$ cat src/rtl/cpu_pkg.sv
// Shared CPU definitions used by the instruction fetch path.
//   CPU_NOP_INSTR  : canonical RISC-V NOP (addi x0, x0, 0), returned on any fetch error
//   AXI_RESP_OKAY  : AXI read response code for a successful transfer
//   fetch_state_e  : instruction fetch FSM state encoding
//   is_word_aligned: true when a byte address is 32-bit aligned
package cpu_pkg;

  localparam logic [31:0] CPU_NOP_INSTR = 32'h0000_0013;
  localparam logic [1:0]  AXI_RESP_OKAY = 2'b00;

  typedef enum logic [2:0] {
    FETCH_IDLE     = 3'd0,
    FETCH_ADDR     = 3'd1,
    FETCH_DATA     = 3'd2,
    FETCH_DONE     = 3'd3,
    FETCH_WAIT_LOW = 3'd4
  } fetch_state_e;

  function automatic logic is_word_aligned(input logic [31:0] addr);
    return (addr[1:0] == 2'b00);
  endfunction

endpackage

$ cat src/rtl/instruction_fetch_unit.sv
// Instruction fetch unit: turns a level fetch request from the control unit
// into a single AXI read (AR + R channels) and returns the instruction word.
// Misaligned addresses, error responses and bus timeouts all return NOP_INSTR
// with fetch_error set.
//
// Ports
//   clk, reset                 : clock, asynchronous active-high reset
//   fetch_en, fetch_address    : level request (held until fetch_done) and byte address
//   fetch_done                 : one-cycle pulse, instruction/fetch_error valid
//   instruction, fetch_error   : result of the last fetch, held until the next fetch_done
//   fetch_count                : number of error-free fetches, wraps
//   m_axi_ar*/m_axi_r*         : AXI read address / read data channels
module instruction_fetch_unit
  import cpu_pkg::*;
#(
  parameter int unsigned TIMEOUT_CYCLES = 255,
  parameter logic [31:0] NOP_INSTR      = CPU_NOP_INSTR
) (
  input  logic        clk,
  input  logic        reset,
  input  logic        fetch_en,
  input  logic [31:0] fetch_address,
  output logic        fetch_done,
  output logic [31:0] instruction,
  output logic        fetch_error,
  output logic [31:0] m_axi_araddr,
  output logic        m_axi_arvalid,
  input  logic        m_axi_arready,
  input  logic [31:0] m_axi_rdata,
  input  logic [1:0]  m_axi_rresp,
  input  logic        m_axi_rvalid,
  output logic        m_axi_rready,
  output logic [31:0] fetch_count
);

  // One spare count of headroom: an address handshake landing exactly on the
  // limit leaves the timer at TIMEOUT_CYCLES and it is incremented once more.
  localparam int unsigned   TW          = $clog2(TIMEOUT_CYCLES + 2);
  localparam logic [TW-1:0] TIMEOUT_LIM = TW'(TIMEOUT_CYCLES);

  fetch_state_e  state_q;
  logic [TW-1:0] timer_q;
  logic [TW-1:0] timer_d;
  logic          timeout_s;
  logic          addr_hs_s;
  logic          data_hs_s;

  logic          fetch_done_q;
  logic [31:0]   instruction_q;
  logic          fetch_error_q;
  logic [31:0]   araddr_q;
  logic          arvalid_q;
  logic          rready_q;
  logic [31:0]   fetch_count_q;

  // Timer next value and bus handshake decode
  always_comb begin
    timer_d   = timer_q + TW'(1);
    timeout_s = (timer_d >= TIMEOUT_LIM);
    addr_hs_s = arvalid_q && m_axi_arready;
    data_hs_s = rready_q && m_axi_rvalid;
  end

  // Fetch FSM with all outputs registered
  always_ff @(posedge clk or posedge reset) begin
    if (reset) begin
      state_q       <= FETCH_IDLE;
      timer_q       <= '0;
      fetch_done_q  <= 1'b0;
      instruction_q <= NOP_INSTR;
      fetch_error_q <= 1'b0;
      araddr_q      <= 32'h0000_0000;
      arvalid_q     <= 1'b0;
      rready_q      <= 1'b0;
      fetch_count_q <= 32'h0000_0000;
    end else begin
      case (state_q)
        FETCH_IDLE: begin
          fetch_done_q <= 1'b0;
          if (fetch_en) begin
            timer_q <= '0;
            if (is_word_aligned(fetch_address)) begin
              araddr_q  <= fetch_address;
              arvalid_q <= 1'b1;
              state_q   <= FETCH_ADDR;
            end else begin
              // No bus access; the pulse is issued from DONE one cycle later.
              instruction_q <= NOP_INSTR;
              fetch_error_q <= 1'b1;
              state_q       <= FETCH_DONE;
            end
          end
        end

        FETCH_ADDR: begin
          // A handshake on the limit cycle still wins: the slave has taken the
          // address, so the read is followed through rather than orphaned.
          if (addr_hs_s) begin
            arvalid_q <= 1'b0;
            rready_q  <= 1'b1;
            timer_q   <= timer_d;
            state_q   <= FETCH_DATA;
          end else if (timeout_s) begin
            arvalid_q     <= 1'b0;
            instruction_q <= NOP_INSTR;
            fetch_error_q <= 1'b1;
            fetch_done_q  <= 1'b1;
            state_q       <= FETCH_DONE;
          end else begin
            timer_q <= timer_d;
          end
        end

        FETCH_DATA: begin
          if (data_hs_s) begin
            rready_q <= 1'b0;
            if (m_axi_rresp == AXI_RESP_OKAY) begin
              instruction_q <= m_axi_rdata;
              fetch_error_q <= 1'b0;
              fetch_count_q <= fetch_count_q + 32'd1;
            end else begin
              instruction_q <= NOP_INSTR;
              fetch_error_q <= 1'b1;
            end
            fetch_done_q <= 1'b1;
            state_q      <= FETCH_DONE;
          end else if (timeout_s) begin
            rready_q      <= 1'b0;
            instruction_q <= NOP_INSTR;
            fetch_error_q <= 1'b1;
            fetch_done_q  <= 1'b1;
            state_q       <= FETCH_DONE;
          end else begin
            timer_q <= timer_d;
          end
        end

        FETCH_DONE: begin
          // Bus paths arrive with the pulse already raised; the misaligned
          // path arrives without it and raises it here.
          if (fetch_done_q) begin
            fetch_done_q <= 1'b0;
            state_q      <= FETCH_WAIT_LOW;
          end else begin
            fetch_done_q <= 1'b1;
            if (!fetch_error_q) begin
              fetch_count_q <= fetch_count_q + 32'd1;
            end else begin
              fetch_count_q <= fetch_count_q;
            end
          end
        end

        FETCH_WAIT_LOW: begin
          fetch_done_q <= 1'b0;
          if (!fetch_en) begin
            state_q <= FETCH_IDLE;
          end else begin
            state_q <= FETCH_WAIT_LOW;
          end
        end

        default: begin
          state_q      <= FETCH_IDLE;
          arvalid_q    <= 1'b0;
          rready_q     <= 1'b0;
          fetch_done_q <= 1'b0;
        end
      endcase
    end
  end

  assign fetch_done    = fetch_done_q;
  assign instruction   = instruction_q;
  assign fetch_error   = fetch_error_q;
  assign m_axi_araddr  = araddr_q;
  assign m_axi_arvalid = arvalid_q;
  assign m_axi_rready  = rready_q;
  assign fetch_count   = fetch_count_q;

endmodule

$ cat config.mk
export PLATFORM = ihp-sg13g2
export DESIGN_NAME = instruction_fetch_unit
export DESIGN_NICKNAME = d
export VERILOG_FILES = /design/src/rtl/cpu_pkg.sv /design/src/rtl/instruction_fetch_unit.sv
export SDC_FILE = /design/constraint.sdc
export NUM_CORES = 1
export LEC_CHECK = 0
export ABC_AREA = 1
export BUFFER_PORTS_ARGS = -buffer_cell sg13g2_buf_2
export CORE_MARGIN = 20
export CORE_UTILIZATION = 45
export DETAILED_ROUTE_END_ITERATION = 10
export PLACE_DENSITY_LB_ADDON = 0.05
export SLEW_MARGIN = 5
export SYNTH_ARGS = -nofsm -noshare
export SYNTH_HDL_FRONTEND = slang
export SYNTH_SLANG_ARGS = --single-unit
$ cat constraint.sdc
create_clock -name clk -period 2.8 [get_ports clk]
set_clock_uncertainty 0.1 [all_clocks]
set_input_delay 0.28 -clock clk [delete_from_list [all_inputs] [get_ports clk]]
set_output_delay 0.28 -clock clk [all_outputs]
set_load 0.005 [all_outputs]
==> impl_summary.md, run 1 <==
Status
The run finished, with violations left. The final reports fail on fanout limit.

Worst setup path
The number of buffers and inverters on the critical path is 0. Of all nets on the critical path, the largest fanout is 7. The worst setup path is launched from a register.

Measured in cells, the most critical reg-to-reg path has a length of 10. STA puts the critical path data required time at 2870 ps. The critical path is of the reg -> reg type. The capture instance of the worst register-to-register path is fetch_count[30]$_DFFE_PP0P_. The worst setup path is captured at a register. The worst register-to-register path has a setup slack of 560 ps. Traced cell by cell, the critical path runs through nand2_2 -> nor2_2 -> nand4_1 -> nor3_2 -> nand4_1 -> nor3_2 -> nand4_1 -> nor3_2 -> nand4_1 -> xnor2_1. The dominant delay contributor by cell family on the critical path is simple AND/OR/NAND/NOR gates. The worst register-to-register path begins at fetch_count[2]$_DFFE_PP0P_. The arrival time reported for the critical path endpoint is 2310 ps.

In this design, the stage delay of the slowest critical-path cell is 310 ps. The cell with the largest stage delay on the worst path is nand4_1. In this run the worst setup path terminates at fetch_count[30]$_DFFE_PP0P_.

The launching element of the worst setup path is fetch_count[2]$_DFFE_PP0P_. The most numerous cell on the critical path is nand4_1. The path length in cells of the critical path is 10.

STA
Based on the critical path, the design can be clocked at up to 446.8 MHz. The worst path uses 79.94% of the clock period. The number of max-fanout violations in the final report is 1. Setup repair after global routing left no endpoint under its margin. In this run the tightest slew margin relative to its limit is 87.63%. Setup violations remaining at the end of the flow were counted as 0.

The setup TNS is 0 ps. The max-slew violation total from the final report is 0. Final hold analysis gives a worst-case slack of 49.82 ps. For the pin with the worst max-slew slack, the measured transition is 310.0 ps.

The final count of hold timing violations is 0. Subtracting the final worst setup slack from the clock period gives 2238 ps.

Final layout
The number of inserted diodes is 0. The top cell types in the final layout, fill and taps aside, are 170 x buf_2, 112 x dfrbpq_1, 82 x inv_1. The library cell used most frequently in the layout, excluding fill and tap cells, is buf_2. In the final layout, flip-flops and latches occupy 0.005487 mm². The fill cell instance count of the final layout is 1022. The share of final-layout standard cells stronger than drive strength 1 is 27.82%.

The growth of design area from synthesis to finish is 26.95%. The net count of the finished layout is 774. Summing all multi-input logic gate instances after layout gives 0.002947 mm².

Clock tree
Post-CTS timing repair inserted 0 buffers for setup. The worst-case clock buffer depth is 2. In this run, post-CTS repair resized a total of 0 instances. The CTS sink count is 112. The worst-skew pair later-pin latency is 300 ps. The clock transition at the registers of the reported paths is 30 ps.

The total number of H-tree levels is 4. The number of buffers added by the clock tree synthesis step is 17. The number of hold buffers added after CTS was 0. TritonCTS built the clock tree.

The root buffer cell chosen for the clock tree is buf_8.

Global route
The total global routing overflow is 0. The total global-route track usage is 7.831%. The first global-routing pass estimated 29.21 mm of wire. Entering global routing, the biggest net connects 17 pins. The number of global-route vias before repair was 4186. The initial antenna violation count is 0.

Power and ir drop
Combinational cells account for 19.9% of the total power. In this run the power density over the cells is 437.5 mW/mm². The clock network is responsible for 25.6% of the overall power. Registers are responsible for 54.5% of the overall power.

For this design the static power due to leakage is 553.4 nW. For this design the total switching power over the nets is 0.001120 W. Net switching is 22.35% of the power. The internal portion of the total power is 0.003890 W. The worst-case IR drop observed on VDD is 13860 µV.

Detailed routing
For this block, the initial DRC count from the detailed router was 138. The routed design has 18.99 mm of wire. The DRC violation count after routing is 0. In this run the remaining antenna-violating nets after routing total 0. After detailed routing, the number of vias per cell comes to 5.591. For this run, the detailed router's first-pass iteration total came to 4. The via count is 3919. The wire length per cell is 27.08 µm.

Floorplanning
The die covers 0.03298 mm². The width of the die is 181.6 µm. In this run the count of I/O pins placed on the die edge is 171.

For this floorplan the total number of well-tap instances is 0. In this run the core area contains 36 standard-cell rows. The initial utilization of the core area, before any placement, comes to 46.99%. In this run the vertical extent of the chip is 181.6 µm. The core footprint is 0.01920 mm².

Synthesis
The complex-gate fraction of the synthesized area is 7.800%. In this run the biggest area consumer among cell types represents 60.81% of the synthesized area. The combinational family with the most area after synthesis is simple AND/OR/NAND/NOR gates. After Yosys synthesis, and, or, nand and nor cells account for 14.00% of the synthesized area. The count of synthesis-stage warnings from yosys is 1. The average instance in the mapped netlist occupies 18.38 µm². The synthesized netlist devotes 4.826% of its cell area to XOR and XNOR gates. After synthesis, the share of cell area in mux cells is 6.033%. The count of different cell masters after synthesis is 28.

After technology mapping, the gate count stands at 491. Ranked by total cell area, the synthesized netlist is headed by dfrbpq_1 61%, mux2_1 6.0%, o21ai_1 5.6%, inv_1 4.9%, nand3_1 4.1%. Summing every instance area after synthesis gives 0.009023 mm². The synthesized design contains 112 register bits. The portion of the post-synthesis area used by sequential elements is 60.81%. The cell accounting for the most synthesized area is dfrbpq_1. The net count after synthesis is 562. In the synthesized netlist the dominant register cell turns out to be dfrbpq_1.

Job
Across the run, the number of max-cap violations was 0.

Placed design
Port buffering added 170 buffers. The wire-length estimate of the detail-placed layout is 15.53 mm. The global placer's final weighted congestion is 0.5498.

Worst hold path
The path class of the tightest hold or removal check is in -> reg.
layout make-up:
cell class / count / share of cell area, %
Sequential cell: 112 / 47.90
Multi-Input combinational cell: 281 / 25.72
Timing Repair Buffer: 209 / 15.94
Clock buffer: 17 / 6.542
Inverter: 82 / 3.897
kinds of logic after synthesis:
| kind of cell | after synthesis |
|---|---|
| DFF | 112 |
| buffers and inverters | 98 |
| AOI/OAI and AO/OA | 76 |
| muxes | 30 |
| and+or+nand+nor | 145 |
| xor gates and xnor gates | 30 |
synth_stat cells (all sizes together), types with 6 or more instances:
cell type and instances:
dfrbpq 112, buf 16, nand3 41, nand2 41, nor3 9, nand4 9
a21oi 14, inv 82, xnor2 23, nor2 31, nor2b 6, xor2 7
mux2 30, o21ai 56
sequential cells by signal, indices dropped and copies added, names as in the netlist:
| name | flops |
|---|---|
| m_axi_rready | 1 |
| fetch_count | 32 |
| fetch_error | 1 |
| fetch_done | 1 |
| m_axi_arvalid | 1 |
| instruction | 32 |
| timer_q | 9 |
| state_q | 3 |
| m_axi_araddr | 32 |
metrics by stage:
step / setup WS [ps] / area [µm²] / instances / total power (W) / utilization, %
3_3_place_gp: 661.4 / 10710 / 684 / 0.003739 / 55.74
5_1_grt: 261.1 / 11450 / 701 / 0.005236 / 59.65
6_report: 561.8 / 11450 / 701 / 0.005011 / 59.65
3_5_place_dp: 573.1 / 10710 / 684 / 0.003754 / 55.74
4_1_cts: 546.4 / 11450 / 701 / 0.005053 / 59.65
2_1_floorplan: 290.2 / 9023 / 491 / 0.003316 / -
tightest hold or removal path, stage by stage:
cell and delay (ps):
buf_2 60, nand3_1 40, o21ai_1 40
power by group through the flow:
stage	Clock [W]	Combinational [W]	Sequential (W)
detailed placement	0	0.00100	0.00275
finish	0.00128	0.000997	0.00273
global placement	0	0.00100	0.00274
global route	0.00136	0.00112	0.00276
CTS	0.00131	0.00101	0.00273
floorplan	0	0.000572	0.00274
how the worst min path moves through the flow:
stage / endpoint / slack (ps) / start / depth (start not counted)
after floorplan: m_axi_araddr[0]$_DFFE_PP0P_ / 160 / m_axi_araddr[0]$_DFFE_PP0P_ / 1
after global placement: m_axi_araddr[1]$_DFFE_PP0P_ / 170 / m_axi_araddr[1]$_DFFE_PP0P_ / 1
after detailed placement: m_axi_araddr[0]$_DFFE_PP0P_ / 170 / m_axi_araddr[0]$_DFFE_PP0P_ / 1
after CTS: instruction[6]$_DFFE_PP0P_ / 40 / m_axi_rdata[6] / 3
after global routing: instruction[5]$_DFFE_PP0P_ / 30 / m_axi_rdata[5] / 3
final: instruction[18]$_DFFE_PP0P_ / 50 / m_axi_rdata[18] / 3
layer usage:
| metal | global-route usage [%] | routed length [µm] | vias to the layer above |
|---|---|---|---|
| Metal2 | 20.22 | 10570 | 1755 |
| Metal1 | - | - | 2119 |
| Metal5 | 0 | 0 | - |
| Metal3 | 12.05 | 8207 | 45 |
| Metal4 | 0 | 211 | 0 |
Power figures use the tool's default switching activity.
==> run 2, diff against run 1 <==
ABC_AREA = 0   (was 1)
clock period = 1.9 ns   (was 2.8 ns; I/O delays follow)
==> run 2 against run 1 <==
The run still ends with fanout limit unresolved. Die area up 5.7%. First-iteration DRC count up 9.4%. Via count is 11% higher. Routed wire length up 10%. Final area increased by 13%. Critical path type unchanged. Highest routed layer is now Metal5.
==> impl_summary.md, run 2 <==
STA
Timing would allow up to 604.2 MHz. The pin slew with the least headroom to its limit is 408.6 ps. The final count of hold timing violations was 0. Setup violations remaining at the end of the flow were counted as 0.

After layout, the worst path uses 87.11% of the clock period. Setup repair after global routing left no endpoint under its margin. The number of max-fanout violations in the final report is 1. The post-layout worst setup margin is 245.0 ps. After layout, the minimum clock period comes to 1655 ps.

Summed over all failing endpoints, the final setup total negative slack is 0 ps. The headroom to the max-slew limit is 83.70%. The max-slew violation total from the final report came to 0.

Synthesis
The share of the Yosys chip area taken by registers is 56.63%. The count of state elements after synthesis is 112. A synthesized cell averages 19.49 µm². The most used standard cell by instance count after synthesis is dfrbpq_1. Yosys attributes the largest share of cell area to dfrbpq_1 57%, mux2_1 6.0%, o21ai_1 4.2%, nand2_1 3.7%, inv_1 2.8%. The post-synthesis instance total is 497. The area fraction of the dominant cell type after synthesis is 56.63%. The netlist area before placement is 0.009689 mm². The number of nets in the synthesized netlist is 568. For this run, the number of Yosys warnings is 1. The cell accounting for the most synthesized area is dfrbpq_1. By count the netlist is led by 112 x dfrbpq_1, 50 x inv_1, 49 x nand2_1. Counting distinct cell types in the post-synthesis netlist gives 36. The primary flip-flop cell chosen by synthesis mapping is dfrbpq_1.

Detailed routing
For this block, the initial DRC count from the detailed router was 151. The count of nets left with antenna violations once routing finished came out at 0. The via count is 4343. Summed over all nets, wire length on Metal4 after detailed routing comes to 139 µm. The DRC violation count after routing is 0. The via density per instance is 5.618.

The first-pass detailed-route iteration total is 4. The final wirelength is 20.96 mm. The detailed router put a total of 11.43 mm of wire on Metal2. The amount of wire on Metal3 after detailed routing is 9.364 mm. Dividing the detail-routed wire length by the instance count gives 27.11 µm.

Floorplanning
The floorplan step set the die height to 186.7 µm. The number of placement rows is 38. In this run the horizontal extent of the chip is 186.7 µm.

The area enclosed by the die boundary is 0.03487 mm². For this configuration, the core starts out at a cell density of 46.07%. 171 I/O pins were placed.

The flow inserted 0 tap cells. After floorplanning, the core was sized to cover 0.02103 mm².

Worst setup path
At the worst endpoint, the required time is 1960 ps. Of all nets on the critical path, the largest fanout is 8. The capture point of the critical path is instruction[0]$_DFFE_PP1P_. The worst setup path is captured at a register. The endpoint identified for the worst register-to-register timing path is instruction[0]$_DFFE_PP1P_.

The most numerous cell on the critical path is buf_2. For flop-to-flop paths, the worst setup slack is 240 ps. The startpoint of the worst register-to-register path is timer_q[4]$_DFFE_PP0P_. The cell with the largest stage delay on the worst path is dfrbpq_1. Walking the worst path, the cells encountered are and4_1 -> and4_2 -> or2_1 -> a221oi_1 -> buf_2 -> buf_2 -> buf_1 -> o21ai_1. STA classifies the critical path startpoint as a register.

The critical path is of the reg -> reg type. The worst reg-to-reg path cell count is 8. The launching element of the worst setup path is timer_q[4]$_DFFE_PP0P_. The arrival time reported for the critical path endpoint is 1710 ps. The critical path's largest stage delay is 240 ps.

Clock tree
The worst-case clock buffer depth is 2. The later pin in the worst-skew pair is clocked with a latency of 300 ps. The CTS root buffer is buf_8. In this run, CTS created clock tree buffers numbering 17. The number of setup buffers added after CTS is 0. The clock tree synthesis step divided the H-tree into 4 levels. After clock tree synthesis, the clock-pin slew on the worst setup and hold paths is 30 ps. The CTS sink count is 112. The clock tree from TritonCTS is built. The count of cells resized by post-cts repair is 0.

Final layout
Compared with the post-synthesis result, the final layout area differs by 33.41%. The share of final-layout standard cells stronger than drive strength 1 is 27.68%. Once layout is done, the placed cells without fillers occupy 0.01293 mm².

In the layout the commonest cells are 175 x buf_2, 112 x dfrbpq_1, 62 x dlygate4sd3_1. The commonest non-fill, non-tap cell in the layout is buf_2. The count of cells in the finished layout, fillers not included, comes to 773. The post-layout net count is 846. The number of antenna diodes in the final layout is 0.

Power and ir drop
The analysis attributes to net switching a power of 0.001551 W. The internal power of the cells is 0.005795 W. The fraction of power spent switching nets is 21.11%. The peak supply drop is 55070 µV. The static leakage power is 608.9 nW. The sequential power share is 54.8%. The combinational cell fraction of total power is 19.2%. The post-route total power is 0.007346 W. The share of total power dissipated in the clock network is 26.0%.

Power spread over the standard cell area amounts to 568.3 mW/mm².

Status
The flow ran to the end, but the final reports show violations. The checks that failed: fanout limit.

Placed design
Before CTS, the worst setup slack after placement is 230.1 ps. The HPWL after detailed placement is 15.87 mm. The number of buffer cells added on primary ports is 170. The number of instances in the placed design is 694. The global placer's final weighted congestion is 0.5749. The post-detailed-placement cell area is 0.01116 mm².

Global route
The initial antenna violation count is 0. Global routing finished with a remaining overflow of 0. The total global-route track usage is 8.089%. The maximum number of pins on one net before global-route repair is 17. The first-pass GRT wire length is 32.00 mm. The number of global-route vias before repair is 4686.

Worst hold path
The path category of the worst min-delay check is in -> reg.

Job
Max-cap violations in this run came to 0.
==> run 2: logic make-up after synthesis <==
group	after synthesis	share of synthesized area (%)
mux	32	5.993
buf+inv	82	8.109
simple gates	155	15.49
compound gates	84	8.987
flops	112	56.63
xor+xnor	32	4.794
==> run 2: metrics by stage <==
stage	util (%)	hold WS (ps)
2_1_floorplan	-	162.5
3_3_place_gp	53.05	164.0
3_5_place_dp	53.09	166.8
4_1_cts	61.47	19.01
5_1_grt	61.47	39.81
6_report	61.47	30.40
==> run 2: final cells by class <==
type	instances	area, µm²
clock buffers	17	749.3
fillers	1050	8103
inverters	51	281.2
multi-input cells	303	3417
flip-flops and latches	112	5487
repair buffers	290	2992
==> run 2: per-layer routing <==
layer / track usage (%) / vias to the layer above / share of wire, %
Metal1: - / 2320 / -
Metal2: 20.32 / 1980 / 55
Metal3: 12.86 / 40 / 45
Metal4: 0 / 3 / 0.66
Metal5: 0 / - / 0.095
==> run 2: worst max-delay path: cells and delay by family (launching register included) <==
| kind | cells | cell delay [ps] |
|---|---|---|
| AND/OR/NAND/NOR | 3 | 550 |
| flip-flops | 1 | 240 |
| AO/OA/AOI/OAI | 2 | 230 |
| buffers and inverters | 3 | 400 |
==> run 2: worst min-delay path by stage <==
stage / start / cells after the start / end
finish: fetch_en / 3 / state_q[2]$_DFFE_PP0P_
global placement: m_axi_araddr[1]$_DFFE_PP0P_ / 1 / m_axi_araddr[1]$_DFFE_PP0P_
CTS: fetch_en / 3 / state_q[2]$_DFFE_PP0P_
floorplan: m_axi_araddr[0]$_DFFE_PP0P_ / 1 / m_axi_araddr[0]$_DFFE_PP0P_
detailed placement: m_axi_araddr[1]$_DFFE_PP0P_ / 1 / m_axi_araddr[1]$_DFFE_PP0P_
global route: reset / 2 / instruction[21]$_DFFE_PP0P_
==> run 2: repair_timing <==
item / 4_1_cts / 5_1_grt
hold endpoints to repair: 62 / 0
hold buffers: 62 / 0
setup endpoints to repair: 0 / 0
==> run 2: power groups by stage <==
stage                     Sequential, W  Combinational, W  Clock (W)
after floorplan                 0.00400           0.00102          0
after global placement          0.00404           0.00133          0
after detailed placement        0.00405           0.00133          0
after CTS                       0.00403           0.00142    0.00195
after global routing            0.00407           0.00156    0.00202
final                           0.00403           0.00141    0.00191
==> run 3, diff against run 2 <==
CELL_PAD_IN_SITES_DETAIL_PLACEMENT = 1   (was not set)
CELL_PAD_IN_SITES_GLOBAL_PLACEMENT = 2   (was not set)
CORE_UTILIZATION = 32   (was 45)
SLEW_MARGIN = 20   (was 5)
==> run 3 against run 2 <==
The flow still finishes with violations (fanout limit). Sequential share of layout area is 0.11 points higher. Clock power hardly changed. Register-to-register slack improved by 50 ps. Final area is 0.27% lower. Via count grew 1.5%. Critical path type unchanged. Worst setup slack gained 47 ps. Final cell count decreased by 0.78%.
==> impl_summary.md, run 3 (synthesis gave the netlist of run 2 again) <==
Status
The run finished, with violations left. The final reports fail on fanout limit.

Floorplanning
Tap insertion was completed with 0 tapcells. The starting density of the core is 32.78%. The height of the chip is 214.0 µm.

The die covers 0.04580 mm². 171 I/O pins were placed. The core footprint is 0.02956 mm².

The initialized floorplan defines 45 standard-cell rows. The floorplan step set the die width to 214.0 µm.

Detailed routing
Summed over all nets, wire length on Metal4 after detailed routing comes to 231 µm. After the first detailed-routing iteration, the DRC count stood at 160. The final wirelength is 23.51 mm. The amount of wire on Metal3 after detailed routing is 10.73 mm. The routed layout has 4408 vias. Using the TritonRoute via totals, the vias-per-cell ratio works out to 5.747. Dividing the detail-routed wire length by the instance count gives 30.65 µm. The remaining antenna violation count is 0.

For this run, the detailed router's first-pass iteration total came to 4. In the final routing, the length of wire on Metal2 measures 12.55 mm. After detailed routing, the number of remaining DRC violations is 0.

STA
The pin slew with the least headroom to its limit is 411.4 ps. The headroom to the max-slew limit is 83.59%. The number of max-fanout violations in the final report came to 1.

Based on the critical path, the design can be clocked at up to 621.9 MHz. Of the available clock period, the critical path in the final layout requires 84.63%. Setup violations remaining at the end of the flow were counted as 0.

The setup TNS is 0 ps. Subtracting the final worst setup slack from the clock period gives 1608 ps. Setup repair after global routing left no endpoint under its margin.

The tightest hold margin is 36.08 ps. The max-slew violation total from the final report is 0. The final count of hold timing violations is 0.

Worst setup path
The required time of the worst setup path is 1970 ps. The critical path is of the reg -> reg type. The worst setup path is captured at a register.

Across all register-to-register paths, the minimum setup slack is 290 ps. For the worst setup path, the data arrival time is 1680 ps. The critical-path maximum fanout is 8.

STA classifies the critical path startpoint as a register.

Global route
The initial antenna violation count is 0. The total global-route track usage is 6.895%. The first-pass GRT wire length is 35.50 mm. The total overflow left after global routing is 0. The maximum number of pins on one net before global-route repair is 17. The number of global-route vias before repair is 4975.

Final layout
After the last flow step, the layout net total stands at 840. The filler cells instantiated in the layout total 1954. The cell area after layout is 0.01289 mm². The commonest non-fill, non-tap cell in the layout is buf_2. The share of final-layout standard cells stronger than drive strength 1 is 27.90%. Leaving out fill and tap cells, the most frequent cells in the layout are 175 x buf_2, 112 x dfrbpq_1, 63 x dlygate4sd3_1. The number of inserted diodes is 0. Compared with the post-synthesis result, the final layout area differs by 33.05%.

Clock tree
CTS saw 112 sinks. The clock passes through at most 2 buffers. Post-CTS repair changed the size of 0 cells. The clock transition at the registers of the reported paths is 30 ps. The number of buffers added by the clock tree synthesis step is 17. The H-tree was split into 4 levels. The CTS root buffer is buf_8. The clock tree from TritonCTS is built. The worst-skew pair later-pin latency is 300 ps.

Job
The max-capacitance violation count is 0.

Placed design
The post-detailed-placement cell area is 0.01111 mm². The number of buffer cells added on primary ports is 170. After legalization and detailed placement, the total HPWL measured 18.03 mm. Routability-driven placement finished with a final weighted congestion of 0.5431.

Power and ir drop
The post-route total power is 0.007407 W. In this run the power density over the cells is 574.6 mW/mm². Summed over all cells, the static leakage comes to 1078 nW. The peak supply drop is 3748 µV.

Worst hold path
The worst hold path belongs to the class in -> reg.
-- run 3: worst max-delay path: stages, from the launching register on --
cell      delay, ps
dfrbpq_1        280
buf_1           190
nor2b_1         110
a21oi_1         150
inv_1            60
a221oi_1        150
buf_2           160
buf_1           200
o21ai_1          90
-- run 3: power breakdown --
part	internal [W]	switching, W	total, W
registers	0.00380	0.000232	0.00403
logic	0.000731	0.000715	0.00145
clock network	0.00126	0.000665	0.00193
total	0.00579	0.00161	0.00741
-- run 3: timing repair --
action	in CTS	in global routing
hold endpoints to repair	62	1
hold buffers	62	1
setup buffers	0	0
-- run 3: worst paths after layout --
path,startpoint,cells past startpoint,endpoint
setup / recovery,state_q[1]$_DFFE_PP0P_,8,instruction[25]$_DFFE_PP0P_
hold / removal,fetch_en,3,state_q[2]$_DFFE_PP0P_
setup reg to reg,state_q[1]$_DFFE_PP0P_,8,instruction[25]$_DFFE_PP0P_
hold reg to reg,fetch_count[31]$_DFFE_PP0P_,1,fetch_count[31]$_DFFE_PP0P_
max in group asynchronous,reset,5,m_axi_araddr[27]$_DFFE_PP0P_
min in group asynchronous,reset,3,fetch_count[24]$_DFFE_PP0P_
-- run 3: metal layers --
layer   track usage, %  vias to the layer above  part of all wire, %
Metal4               0                        0                 0.98
Metal2           17.16                     2076                   53
Metal5               0                        -                    0
Metal3           11.08                       28                   46
Metal1               -                     2304                    -
-- run 3: cell type report --
type	instances	area, µm²	share of cell area [%]
Clock buffer	17	749.3	5.813
Inverter	51	281.2	2.182
Multi-Input combinational cell	303	3417	26.50
Sequential cell	112	5487	42.56
Timing Repair Buffer	284	2957	22.94
-- run 3: through the flow --
step                utilization, %  worst slack [ps]  instances
global route                 43.62             139.8        767
CTS                          43.56             268.3        766
detailed placement           37.60             269.4        687
global placement             37.60             320.7        687
finish                       43.62             292.1        767
floorplan                        -             420.9        497
